[config.mk]
export PLATFORM = ihp-sg13g2
export DESIGN_NAME = hazard_scoreboard
export DESIGN_NICKNAME = d
export VERILOG_FILES = /design/src/rtl/hazard_scoreboard.sv
export SDC_FILE = /design/constraint.sdc
export NUM_CORES = 1
export LEC_CHECK = 0
export BUFFER_PORTS_ARGS = -buffer_cell sg13g2_buf_2
export CORE_AREA = 25 25 219 299
export CTS_BUF_LIST = sg13g2_buf_16
export DETAILED_ROUTE_END_ITERATION = 7
export DIE_AREA = 0 0 244 324
export SLEW_MARGIN = 5
export SYNTH_ARGS = -nofsm -noshare
export SYNTH_HDL_FRONTEND = slang
export SYNTH_SLANG_ARGS = --single-unit
[constraint.sdc]
create_clock -name clk -period 2.9 [get_ports clk]
set_clock_uncertainty 0.1 [all_clocks]
set_input_delay 0.145 -clock clk [delete_from_list [all_inputs] [get_ports clk]]
set_output_delay 0.145 -clock clk [all_outputs]
set_load 0.005 [all_outputs]
[src/rtl/hazard_scoreboard.sv]
// Scoreboard hazard unit beside ID: per-register countdowns for
// long-latency writers, multi-cycle unit occupancy and flush undo.
module hazard_scoreboard #(
    parameter int unsigned REG_AW   = 5,
    parameter int unsigned CNT_W    = 3,
    parameter int unsigned LOAD_LAT = 1,
    parameter int unsigned MC_LAT   = 4,
    parameter int unsigned STAT_W   = 32
) (
    input  logic              clk,
    input  logic              rst,
    input  logic              id_valid,
    input  logic [REG_AW-1:0] id_rs1,
    input  logic [REG_AW-1:0] id_rs2,
    input  logic              id_rs1_used,
    input  logic              id_rs2_used,
    input  logic [REG_AW-1:0] id_rd,
    input  logic              id_reg_write,
    input  logic              id_mem_read,
    input  logic              id_mc_op,
    input  logic              ex_flush,
    output logic              stall,
    output logic [1:0]        stall_cause,
    output logic [STAT_W-1:0] stall_count
);

    localparam int unsigned NREG = 1 << REG_AW;
    localparam logic [CNT_W-1:0] LD_L = CNT_W'(LOAD_LAT);
    localparam logic [CNT_W-1:0] MC_L = CNT_W'(MC_LAT);

    logic [CNT_W-1:0]  pend_q [NREG];
    logic [CNT_W-1:0]  pend_d [NREG];
    logic [CNT_W-1:0]  base   [NREG];
    logic [CNT_W-1:0]  mc_busy_q, mc_busy_d, mc_base;
    logic              last_valid_q, last_valid_d;
    logic [REG_AW-1:0] last_rd_q, last_rd_d;
    logic              last_mc_q, last_mc_d;
    logic [CNT_W-1:0]  last_prev_q, last_prev_d;
    logic [CNT_W-1:0]  last_mc_prev_q, last_mc_prev_d;
    logic [STAT_W-1:0] stall_count_q, stall_count_d;

    logic              raw, strct, issue, flush_hit, rec;
    logic [CNT_W-1:0]  lat, rd_dec;

    function automatic logic [CNT_W-1:0] dec(input logic [CNT_W-1:0] x);
        return (x == '0) ? x : x - 1'b1;
    endfunction

    always_comb begin
        raw = id_valid &&
              ((id_rs1_used && id_rs1 != '0 && pend_q[id_rs1] != '0) ||
               (id_rs2_used && id_rs2 != '0 && pend_q[id_rs2] != '0));
        strct = id_valid && id_mc_op && mc_busy_q != '0;
        stall = raw | strct;
        stall_cause = {strct, raw};
        issue = id_valid && !stall;
    end

    // Flush restores the squashed writer's entries; issue then lands on top.
    always_comb begin
        flush_hit = ex_flush && last_valid_q;
        for (int r = 0; r < NREG; r++) begin
            base[r] = (flush_hit && last_rd_q == REG_AW'(r)) ? last_prev_q : pend_q[r];
            pend_d[r] = dec(base[r]);
        end
        mc_base = (flush_hit && last_mc_q) ? last_mc_prev_q : mc_busy_q;
        mc_busy_d = dec(mc_base);

        lat = id_mc_op ? MC_L : (id_mem_read ? LD_L : '0);
        rec = issue && id_reg_write && id_rd != '0 && lat != '0;
        rd_dec = dec(base[id_rd]);
        if (rec)
            pend_d[id_rd] = (rd_dec > lat) ? rd_dec : lat;
        if (issue && id_mc_op)
            mc_busy_d = MC_L;

        last_valid_d   = issue && !ex_flush;
        last_rd_d      = id_rd;
        last_mc_d      = id_mc_op;
        last_prev_d    = rd_dec;
        last_mc_prev_d = dec(mc_base);

        stall_count_d = stall_count_q;
        if (stall && !(&stall_count_q))
            stall_count_d = stall_count_q + 1'b1;
    end

    always_ff @(posedge clk or negedge rst) begin
        if (!rst) begin
            for (int r = 0; r < NREG; r++)
                pend_q[r] <= '0;
            mc_busy_q      <= '0;
            last_valid_q   <= 1'b0;
            last_rd_q      <= '0;
            last_mc_q      <= 1'b0;
            last_prev_q    <= '0;
            last_mc_prev_q <= '0;
            stall_count_q  <= '0;
        end else begin
            for (int r = 0; r < NREG; r++)
                pend_q[r] <= pend_d[r];
            mc_busy_q      <= mc_busy_d;
            last_valid_q   <= last_valid_d;
            last_rd_q      <= last_rd_d;
            last_mc_q      <= last_mc_d;
            last_prev_q    <= last_prev_d;
            last_mc_prev_q <= last_mc_prev_d;
            stall_count_q  <= stall_count_d;
        end
    end

    assign stall_count = stall_count_q;

endmodule

==> impl_results.rst, run 1 <==
.. list-table::
   :header-rows: 1

   * - Metric
     - Value
   * - GR Util All Layers
     - 11.9%
   * - # diodes
     - 0
   * - Placed insts
     - between 1500 and 2000
   * - Final Slew Violations
     - 0
   * - Floorplan die height
     - 324 µm
   * - WL per Instance
     - 38.9 µm
   * - Die Outline Area
     - between 70000 and 80000 µm²
   * - Outcome
     - finished, violations left
   * - Number of nets in the synthesized netlist
     - around 1800
   * - Clock root buffer master
     - sg13g2_buf_16
   * - Final Hold Slack
     - just under 0.06 ns
   * - Setup Viol. Count Final
     - 0
   * - Critical Path RT
     - ~3 ns
   * - Final routed wirelength across all metal layers
     - between 70000 and 80000 µm
   * - Ratio of routed vias to standard cells
     - ~8
   * - Non-filler cells, final
     - 1869
   * - Failing checks
     - fanout limit
   * - Max rail drop VDD
     - roughly 3.5 mV
   * - Number of antenna violations at the first check in global routing
     - 0
   * - Routability Congestion
     - about 0.65
   * - Port buffer count
     - 58
   * - TritonRoute pass-1 iters
     - 7
   * - Die boundary width
     - ~240 µm
   * - Cells after Synth
     - roughly 1800
   * - Well tap count
     - 0
   * - TritonCTS clock tree
     - built
   * - Top layer in use
     - Metal5
   * - Netlist Area Pre-Place
     - between 20000 and 25000 µm²
   * - Placeable core region
     - 52600 µm²
   * - Max Fanout on Critical Path
     - 8
   * - Prevailing post-synth register cell
     - sg13g2_dfrbpq_1
   * - Clk sinks
     - between 100 and 150
   * - Total of flip-flops plus latches after synthesis
     - 144
   * - Critical Path Max Stage Delay
     - 0.35 ns
   * - MaxCap Viol Count
     - 0
   * - Pin slew with the least headroom to its limit
     - approximately 0.64 ns
   * - Final nets
     - 1879
   * - Routed length on Metal4
     - around 13000 µm
   * - First-pass GRT wire length
     - approximately 110000 µm
   * - Site Rows
     - 72
   * - Synthesis-to-layout area growth
     - 10.5%
   * - Detail Route Metal3 WL
     - ~28000 µm
   * - H-tree levels
     - 5
   * - Number of filler cells placed in the layout
     - approximately 3200
   * - Clock period minus final worst setup slack
     - ~2.9 ns
   * - Crit path buffers/inverters
     - 8
   * - Final Util
     - between 40 and 50%
   * - Pins over their fanout limit
     - 1
   * - Effective utilization at floorplan
     - ~44%
   * - Post-detail-place hpwl
     - just under 60000 µm
   * - Pwr Density
     - ~270 nW/µm²
   * - Most frequent standard cell in the layout excluding fill and tap cells
     - sg13g2_buf_1
   * - Starting DRT DRC Count
     - 1712
   * - Crit-path cells
     - dlygate4sd3_1 -> buf_2 -> nand3_1 -> buf_2 -> buf_2 -> buf_1 -> nor3_2 -> buf_1 -> mux2_1 -> a22oi_1 -> nand4_1 -> a21oi_1 -> nand2_2 -> o21ai_1 -> buf_1 -> buf_8 -> o21ai_1
   * - Synthesized area per cell
     - between 10 and 15 µm²
   * - Final clock period utilization by the worst path
     - 99.1%
   * - Maximum number of pins on one net before global-route repair
     - 17
   * - Boundary Pins
     - between 50 and 60
   * - Leakage component of the power
     - between 1500 and 2000 nW
   * - Hold/Removal Path Class
     - in -> async
   * - Seq/Total Area, Yosys
     - between 30% and 40%
   * - Yosys Warn Count
     - 1
   * - Highest achievable clock rate
     - 0.348 GHz
   * - Headroom to the max-slew limit
     - ~75%
   * - Number of unique standard cell types used by synthesis
     - 38
   * - Critical path endpoint category
     - flop
   * - Cell class contributing the biggest share of worst-path delay
     - buffers and inverters
   * - Clk buf depth
     - 3
   * - Post-route antenna net violation count
     - 0
   * - Crit path DAT
     - around 2.9 ns
   * - Critical-path top delay cell
     - sg13g2_dlygate4sd3_1
   * - Global-route congestion overflow total
     - 0
   * - Final hold viol count
     - 0
   * - Cts bufs inserted
     - 49
   * - Clock slew at reported path FFs
     - about 0.020 ns
   * - Critical Setup Path Class
     - in -> reg
   * - CP startpoint kind
     - input pin
   * - Vias in the first global route
     - roughly 13000
   * - Fraction of layout instances using a drive strength above 1
     - between 10% and 20%
   * - Highest-count cells in the layout ignoring fill and taps
     - sg13g2_buf_1 (215), sg13g2_nor2_1 (149), sg13g2_dfrbpq_1 (144), sg13g2_a21oi_1 (136), sg13g2_nand2_1 (109)
   * - Final routed DRC violation total
     - 0
   * - Metal2 wire length
     - 31300 µm
   * - Total number of vias
     - approximately 15000
   * - Clock insertion delay at the later pin of the skew report
     - ~0.30 ns
[per-layer routing]
layer / GRT usage [%] / vias up
Metal5: 0.0221 / -
Metal4: 3.30 / 58
Metal1: - / 6469
Metal3: 16.6 / 1266
Metal2: 29.3 / 6780
[state kept, by name (all words and copies together), names as in the netlist]
register and cells:
last_mc_prev_q 3, last_mc_q 1, last_prev_q 3, last_rd_q 5
last_valid_q 1, mc_busy_q 3, pend_q 96, stall_count 32
[final timing paths]
kind                            startpoint              end  slack [ns]  cells after the start
max in group asynchronous              rst       pend_q[68]        1.82                      4
setup reg to reg              last_valid_q       pend_q[74]        0.08                     15
hold / removal                         rst   stall_count[0]        0.06                      1
hold reg to reg            stall_count[22]  stall_count[22]        0.19                      1
setup / recovery                  ex_flush       pend_q[74]        0.03                     17
min in group clk                  id_valid     last_valid_q        0.10                      3
[what timing repair did]
item / 4_1_cts / 5_1_grt
gates resized for setup: 4 / 18
setup buffers: 0 / 4
setup endpoints to repair: 13 / 67
pin swaps: 0 / 5
hold buffers: 6 / 0
hold endpoints to repair: 6 / 0
gates cloned: 0 / 0
[cell families after synthesis]
family | share of synthesized area, %
compound gates | 16.9
xor+xnor | 1.92
buf+inv | 13.8
flops | 30.2
mux | 7.42
simple gates | 29.7
[per-stage QoR]
stage	cell area [µm²]	setup TNS, ns	setup slack (ns)	total power, mW
after floorplan	23400	0	0.673	3.25
after global placement	23300	0	0.0473	3.48
after detailed placement	23300	0	0.0127	3.49
after CTS	25700	0	0.00759	6.87
after global routing	25800	-0.0144	-0.00978	7.04
final	25800	0	0.0270	6.87
[cells in the mapped netlist, types with 32 or more instances]
| library cell | count | area [µm²] |
|---|---|---|
| sg13g2_a21oi_1 | 136 | 1230 |
| sg13g2_a221oi_1 | 54 | 784 |
| sg13g2_a22oi_1 | 48 | 521 |
| sg13g2_and2_1 | 56 | 508 |
| sg13g2_buf_1 | 172 | 1250 |
| sg13g2_buf_2 | 68 | 617 |
| sg13g2_buf_4 | 32 | 464 |
| sg13g2_dfrbpq_1 | 144 | 7050 |
| sg13g2_inv_1 | 62 | 337 |
| sg13g2_mux2_1 | 83 | 1510 |
| sg13g2_nand2_1 | 109 | 791 |
| sg13g2_nand3_1 | 95 | 862 |
| sg13g2_nand4_1 | 63 | 686 |
| sg13g2_nor2_1 | 150 | 1090 |
| sg13g2_nor3_1 | 114 | 1030 |
| sg13g2_nor4_1 | 40 | 435 |
| sg13g2_o21ai_1 | 100 | 907 |
[final cells by class]
type	instances	area (µm²)	share of cell area, %
Clock buffer	49	2220	8.60
Clock inverter	16	87.1	0.337
Inverter	63	345	1.33
Multi-Input combinational cell	1258	13200	51.1
Sequential cell	144	7050	27.3
Timing Repair Buffer	339	2940	11.4
[where the power goes]
part	internal, mW	switching [mW]
Sequential	2.81	0.0559
Clock	2.46	0.915
Combinational	0.214	0.420
(Power assumes the default switching activity.)
==> run 2: changes to the inputs <==
ABC_CLOCK_PERIOD_IN_PS = 2900   (was unset)
CORE_AREA = 25 25 231 316   (was 25 25 219 299)
DIE_AREA = 0 0 256 341   (was 0 0 244 324)
==> run 2 against run 1 <==
Net effect:
- the flow still finishes with violations (fanout limit)
- non-clock buffer count grew 7
- cell count is 0.37% higher
- sequential power barely moved
- critical path depth fell by 3
- global-route usage down 1.1 points
- largest cell class unchanged
- highest routed layer unchanged
==> impl_results.rst, run 2 (same netlist as run 1, synthesis figures left out) <==
.. list-table::
   :header-rows: 1

   * - Metric
     - Value
   * - Outcome
     - finished, violations left
   * - Failing checks
     - fanout limit
   * - Headroom to the max-slew limit
     - 76.1% (+1.5 points)
   * - Reg2reg path depth
     - 11 (-4)
   * - Clk sinks
     - 144 (unchanged)
   * - Clk buf depth
     - 3 (unchanged)
   * - TritonRoute pass-1 iters
     - 5 (-2)
   * - Die boundary width
     - 256 µm (+4.9%)
   * - Post-route antenna net violation count
     - 0 (unchanged)
   * - Pins over their fanout limit
     - 1 (unchanged)
   * - Max Fanout on Critical Path
     - 8 (unchanged)
   * - Startpoint of the most critical register-to-register path
     - last_rd_q[2]
   * - Critical Path Max Stage Delay
     - 0.38 ns (+0.03 ns)
   * - Clock slew at reported path FFs
     - 0.02 ns (about the same)
   * - Routability Congestion
     - 0.645 (-0.29%)
   * - Highest-count cells in the layout ignoring fill and taps
     - sg13g2_buf_1 (214), sg13g2_nor2_1 (150), sg13g2_dfrbpq_1 (144), sg13g2_a21oi_1 (136), sg13g2_nor3_1 (112)
   * - GR Layer Usage Metal3
     - 14.7% (-1.9 points)
   * - Final Hold Slack
     - 0.0729 ns (+0.0138 ns)
   * - WL per Instance
     - 38.9 µm (about the same)
   * - Vias in the first global route
     - 13200 (+0.47%)
   * - Post-detail-place hpwl
     - 57800 µm (-0.41%)
   * - Final hold viol count
     - 0 (unchanged)
   * - Effective utilization at floorplan
     - 39.6% (-4.8 points)
   * - CP startpoint kind
     - input pin
   * - Site Rows
     - 76 (+5.6%)
   * - Critical path endpoint category
     - flop
   * - Placed insts
     - 1795 (+0.056%)
   * - Synthesis-to-layout area growth
     - 10.4% (about the same)
   * - Pin slew with the least headroom to its limit
     - 0.598 ns (-0.0383 ns)
   * - Boundary Pins
     - 59 (unchanged)
   * - # diodes
     - 0 (unchanged)
   * - Flip-flop count of the largest register, all copies and words added
     - 96 (unchanged)
   * - Detail Route Metal3 WL
     - 27900 µm (-1.5%)
   * - Routed length on Metal4
     - 12800 µm (-0.14%)
   * - Global Route Metal4 Usage
     - 3.65% (+0.35 points)
   * - Fraction of layout instances using a drive strength above 1
     - 11.4% (-0.20 points)
   * - Number of antenna violations at the first check in global routing
     - 0 (unchanged)
   * - Number of instances on the worst hold path
     - 2
   * - Clock root buffer master
     - sg13g2_buf_16
   * - First-pass GRT wire length
     - 105000 µm (about the same)
   * - GR Util All Layers
     - 10.9% (-1.1 points)
   * - Die Outline Area
     - 87300 µm² (+10%)
   * - Hold/Removal Path Class
     - in -> reg
   * - Final TNS setup
     - 0 ns (unchanged)
   * - Crit-path cells
     - dlygate4sd3_1 -> buf_2 -> nand3_1 -> buf_2 -> nor3_2 -> buf_1 -> mux2_1 -> a22oi_1 -> nand4_1 -> a21oi_1 -> nand2_2 -> or4_2 -> buf_2 -> a22oi_1
   * - Clock period minus final worst setup slack
     - 2.76 ns (-0.114 ns)
   * - Layer with the highest usage
     - Metal2
   * - RSZ-0062 raised after global routing
     - no
   * - Final routed DRC violation total
     - 0 (unchanged)
   * - Crit path DAT
     - 2.82 ns (-0.11 ns)
   * - Port buffer count
     - 58 (unchanged)
   * - Non-filler cells, final
     - 1876 (+0.37%)
   * - Total number of vias
     - 14498 (-0.51%)
   * - Highest achievable clock rate
     - 0.362 GHz (+4.1%)
   * - Critical Path RT
     - 2.96 ns (about the same)
   * - Pwr Density
     - 267 nW/µm² (+0.39%)
   * - Placeable core region
     - 59000 µm² (+12%)
   * - Hold Crit Start
     - id_rd[0]
   * - TritonCTS clock tree
     - built
   * - Critical-path top delay cell
     - sg13g2_or4_2
   * - Metal2 wire length
     - 31900 µm (+2.1%)
   * - Leakage component of the power
     - 2210 nW (+22%)
   * - Clock insertion delay at the later pin of the skew report
     - 0.30 ns (about the same)
   * - Starting DRT DRC Count
     - 1776 (+3.7%)
   * - Final Slew Violations
     - 0 (unchanged)
   * - Worst setup startpoint
     - ex_flush
   * - Maximum number of pins on one net before global-route repair
     - 17 (unchanged)
   * - Most frequent standard cell in the layout excluding fill and tap cells
     - sg13g2_buf_1
   * - Global-route congestion overflow total
     - 0 (unchanged)
   * - Well tap count
     - 0 (unchanged)
   * - Floorplan die height
     - 341 µm (+5.2%)
   * - MaxCap Viol Count
     - 0 (unchanged)
   * - Final nets
     - 1886 (+0.37%)
   * - Register name with the most flops
     - pend_q
   * - Ratio of routed vias to standard cells
     - 7.73 (-0.89%)
   * - Final routed wirelength across all metal layers
     - 73000 µm (+0.33%)
   * - Metal2 demand-to-capacity share in global routing
     - 26.7% (-2.7 points)
   * - Setup Viol. Count Final
     - 0 (unchanged)
   * - Final clock period utilization by the worst path
     - 95.1% (-3.9 points)
   * - Top cell by count, worst path
     - sg13g2_buf_2
   * - Critical Setup Path Class
     - in -> reg
   * - Max rail drop VDD
     - 6.69 mV (+92%)
   * - H-tree levels
     - 5 (unchanged)
   * - Cts bufs inserted
     - 49 (unchanged)
[run 2: cell count changes in the layout (fill, tap and decap cells not counted), moves of 2 or more]
cell / previous run / this run
sg13g2_nor3_2: 18 / 9
sg13g2_nor3_1: 103 / 112
sg13g2_buf_4: 14 / 12
sg13g2_buf_2: 95 / 105
[run 2: where the power goes]
group	switching, mW	internal (mW)
logic	0.416	0.215
registers	0.0587	2.81
clock network	0.936	2.46
total	1.41	5.48
[run 2: path summary, 6_finish.rpt]
kind                                   end  slack (ns)
min in group asynchronous  stall_count[12]        0.37
setup / recovery                pend_q[45]        0.14
max in group asynchronous       pend_q[55]        1.44
hold / removal                last_rd_q[0]        0.07
hold reg to reg            stall_count[29]        0.19
setup reg to reg                pend_q[45]        0.15
[run 2: repair_timing]
action,4_1_cts,5_1_grt
hold buffers,6,0
hold endpoints to repair,6,0
resized for setup,1,3
setup buffers,0,10
endpoints found under the setup margin,1,86
pin swaps,0,5
[run 2: metrics by stage]
stage | power, mW | area [µm²] | setup WS [ns] | util (%)
detailed placement | 3.49 | 23300 | 0.0838 | 39.5
CTS | 6.88 | 25700 | 0.0338 | 43.6
finish | 6.89 | 25800 | 0.141 | 43.8
global placement | 3.48 | 23300 | 0.110 | 39.5
global route | 7.06 | 25800 | 0.0137 | 43.8
floorplan | 3.25 | 23400 | 0.673 | -
[run 2: worst max-delay path: cells and delay by family]
kind / cells / cell delay, ns
buf+inv: 5 / 1.00
mux: 1 / 0.24
simple gates: 5 / 1.02
compound gates: 3 / 0.40
[run 2: layout make-up]
cell class / count / area (µm²)
multi-input combinational: 1258 / 13100
inverter: 63 / 345
clock buffer: 49 / 2220
fill: 3680 / 33200
sequential: 144 / 7050
clock inverter: 16 / 87.1
timing repair buffer: 346 / 2990
[run 2: per-layer routing]
layer	vias up	part of all wire, %
Metal5	-	0.46
Metal4	53	18
Metal3	1116	38
Metal2	6847	44
Metal1	6482	-
==> run 3: changes to the inputs <==
CORE_AREA = 25 25 245 335   (was 25 25 231 316)
DIE_AREA = 0 0 270 360   (was 0 0 256 341)
==> run 3 against run 2 <==
Net effect:
- the run still ends with fanout limit unresolved
- setup slack lost 0.095 ns
- cell area decreased by 1.3%
- total power is 0.41% lower
- sequential power about the same
- worst hold slack worse by 0.0078 ns
- fmax decreased by 3.3%
- non-clock buffer count fell by 29
- wire length is 2.1% lower
- via count up 0.20%
- critical path depth did not move
- die area grew 11%
==> impl_results.rst, run 3 (same netlist as run 1, synthesis figures left out) <==
.. list-table::
   :header-rows: 1

   * - Metric
     - Value
   * - Clk buf depth
     - 3 (unchanged)
   * - # diodes
     - 0 (unchanged)
   * - Site Rows
     - 81 (+6.6%)
   * - Cts bufs inserted
     - 49 (unchanged)
   * - Maximum number of pins on one net before global-route repair
     - 17 (unchanged)
   * - Final routed DRC violation total
     - 0 (unchanged)
   * - MaxCap Viol Count
     - 0 (unchanged)
   * - Layout Cell Area excl Fill
     - 25500 µm² (-1.3%)
   * - Die Outline Area
     - 97200 µm² (+11%)
   * - Floorplan die height
     - 360 µm (+5.6%)
   * - Failing checks
     - fanout limit
   * - Boundary Pins
     - 59 (unchanged)
   * - Post-detail-place hpwl
     - 57000 µm (-1.3%)
   * - GR Util All Layers
     - 9.49% (-1.4 points)
   * - Clk sinks
     - 144 (unchanged)
   * - Hold/Removal Path Class
     - in -> reg
   * - Pins over their fanout limit
     - 1 (unchanged)
   * - Number of antenna violations at the first check in global routing
     - 0 (unchanged)
   * - Vias in the first global route
     - 13190 (-0.076%)
   * - Pwr Density
     - 269 nW/µm² (+0.87%)
   * - Instance area at placement
     - 23000 µm² (-1.1%)
   * - RSZ-0062 raised after global routing
     - yes
   * - Final Slew Violations
     - 0 (unchanged)
   * - Non-filler cells, final
     - 1847 (-1.5%)
   * - Setup Viol. Count Final
     - 0 (unchanged)
   * - Metal2 wire length
     - 31700 µm (-0.87%)
   * - Leakage component of the power
     - 2730 nW (+24%)
   * - Clock period minus final worst setup slack
     - 2.85 ns (+0.0950 ns)
   * - Outcome
     - finished, violations left
   * - Detail Route Metal3 WL
     - 27800 µm (about the same)
   * - Max Fanout on Critical Path
     - 8 (unchanged)
   * - Pin slew with the least headroom to its limit
     - 0.667 ns (+0.0686 ns)
   * - First-pass GRT wire length
     - 104000 µm (-1.6%)
   * - Clock slew at reported path FFs
     - 0.02 ns (about the same)
   * - Clock insertion delay at the later pin of the skew report
     - 0.30 ns (about the same)
   * - H-tree levels
     - 5 (unchanged)
   * - Critical Path RT
     - 2.97 ns (about the same)
   * - Ratio of routed vias to standard cells
     - 7.87 (+1.8%)
   * - Max rail drop VDD
     - 3.36 mV (-50%)
   * - Number of filler cells placed in the layout
     - 4350 (+18%)
   * - Terminus of the critical flop-to-flop path
     - pend_q[19]
   * - Most frequent standard cell in the layout excluding fill and tap cells
     - sg13g2_buf_1
   * - Placeable core region
     - 67200 µm² (+14%)
   * - Port buffer count
     - 58 (unchanged)
   * - Starting DRT DRC Count
     - 1634 (-8.0%)
   * - Well tap count
     - 0 (unchanged)
   * - Fraction of layout instances using a drive strength above 1
     - 10.5% (-0.85 points)
   * - Final TNS setup
     - 0 ns (unchanged)
   * - Clock root buffer master
     - sg13g2_buf_16
   * - Flip-flop count of the largest register, all copies and words added
     - 96 (unchanged)
   * - Startpoint of the most critical register-to-register path
     - last_rd_q[2]
   * - Highest-count cells in the layout ignoring fill and taps
     - sg13g2_buf_1 (208), sg13g2_nor2_1 (149), sg13g2_dfrbpq_1 (144), sg13g2_a21oi_1 (136), sg13g2_nor3_1 (112)
   * - Final routed wirelength across all metal layers
     - 71400 µm (-2.1%)
   * - Effective utilization at floorplan
     - 34.8% (-4.8 points)
   * - Register name with the most flops
     - pend_q
   * - Worst setup startpoint
     - ex_flush
   * - Final hold viol count
     - 0 (unchanged)
   * - Critical path endpoint category
     - flop
   * - Reg2reg path depth
     - 13 (+2)
   * - Overall power after layout
     - 6.87 mW (-0.41%)
   * - Final clock period utilization by the worst path
     - 98.4% (+3.3 points)
   * - Sink of the worst hold path
     - last_valid_q
   * - Global-route congestion overflow total
     - 0 (unchanged)
   * - Routability Congestion
     - 0.601 (-6.7%)
   * - Routed length on Metal4
     - 11600 µm (-9.4%)
   * - Critical Setup Path Class
     - in -> reg
   * - Post-route antenna net violation count
     - 0 (unchanged)
   * - TritonCTS clock tree
     - built
   * - Highest achievable clock rate
     - 0.350 GHz (-3.3%)
   * - Die boundary width
     - 270 µm (+5.5%)
   * - CP startpoint kind
     - input pin
   * - Number of instances on the worst hold path
     - 3 (+1)
   * - Internal reg-to-reg setup slack
     - 0.10 ns (-0.05 ns)
   * - Total number of vias
     - 14527 (+0.20%)
   * - Headroom to the max-slew limit
     - 73.4% (-2.7 points)
   * - Synthesis-to-layout area growth
     - 8.97%
   * - TritonRoute pass-1 iters
     - 5 (unchanged)
   * - WL per Instance
     - 38.7 µm (-0.54%)
   * - Hold Crit Start
     - id_valid
   * - Final nets
     - 1857 (-1.5%)
   * - Placed insts
     - 1771 (-1.3%)
   * - Crit path DAT
     - 2.92 ns (+0.10 ns)
run 3: timing repair:
action / CTS / global route
hold buffers: 4 / 0
hold endpoints to repair: 4 / 0
endpoints found under the setup margin: 0 / 51
gates resized for setup: 0 / 12
setup buffers: 0 / 7
run 3: worst max-delay path, stage by stage:
cell	delay (ns)
sg13g2_dlygate4sd3_1	0.37
sg13g2_buf_2	0.13
sg13g2_nand3_1	0.15
sg13g2_buf_2	0.18
sg13g2_nor3_2	0.24
sg13g2_mux2_1	0.28
sg13g2_a221oi_1	0.32
sg13g2_nor4_1	0.13
sg13g2_or2_1	0.21
sg13g2_a21oi_2	0.17
sg13g2_buf_2	0.21
sg13g2_buf_1	0.15
sg13g2_nand4_1	0.15
sg13g2_nand3_1	0.08
run 3: worst max path at each step:
stage	slack (ns)	end	cells after the start
3_3_place_gp	0.11	pend_q[91]	14
4_1_cts	0.03	pend_q[37]	15
6_report	0.05	pend_q[19]	14
2_1_floorplan	0.67	pend_q[3]	17
5_1_grt	-0.01	pend_q[73]	15
3_5_place_dp	0.12	pend_q[7]	14
run 3: routing by layer:
layer / vias to the layer above / track usage [%] / share of wire, %
Metal1: 6433 / - / -
Metal2: 6908 / 23.9 / 44
Metal3: 1143 / 13.1 / 39
Metal4: 43 / 2.21 / 16
Metal5: - / 0.0319 / 0.46
run 3: report_power, final:
group / switching (mW) / internal [mW] / total (mW)
Combinational: 0.417 / 0.203 / 0.620
Sequential: 0.0569 / 2.81 / 2.86
Clock: 0.920 / 2.46 / 3.38
run 3: final cells by class:
| cell class | instances | area (µm²) | share of cell area, % |
|---|---|---|---|
| clock inverter | 16 | 87.1 | 0.342 |
| inverter | 63 | 345 | 1.35 |
| multi-input combinational | 1258 | 13100 | 51.5 |
| clock buffer | 49 | 2220 | 8.72 |
| timing repair buffer | 317 | 2660 | 10.4 |
| sequential | 144 | 7050 | 27.7 |
run 3: metrics by stage:
step | utilization [%] | hold slack (ns) | setup slack [ns]
finish | 38.0 | 0.0651 | 0.0461
global route | 38.0 | 0.0431 | -0.0145
CTS | 37.8 | 0.0331 | 0.0317
detailed placement | 34.3 | 0.182 | 0.120
global placement | 34.3 | 0.181 | 0.109
floorplan | - | 0.0772 | 0.673
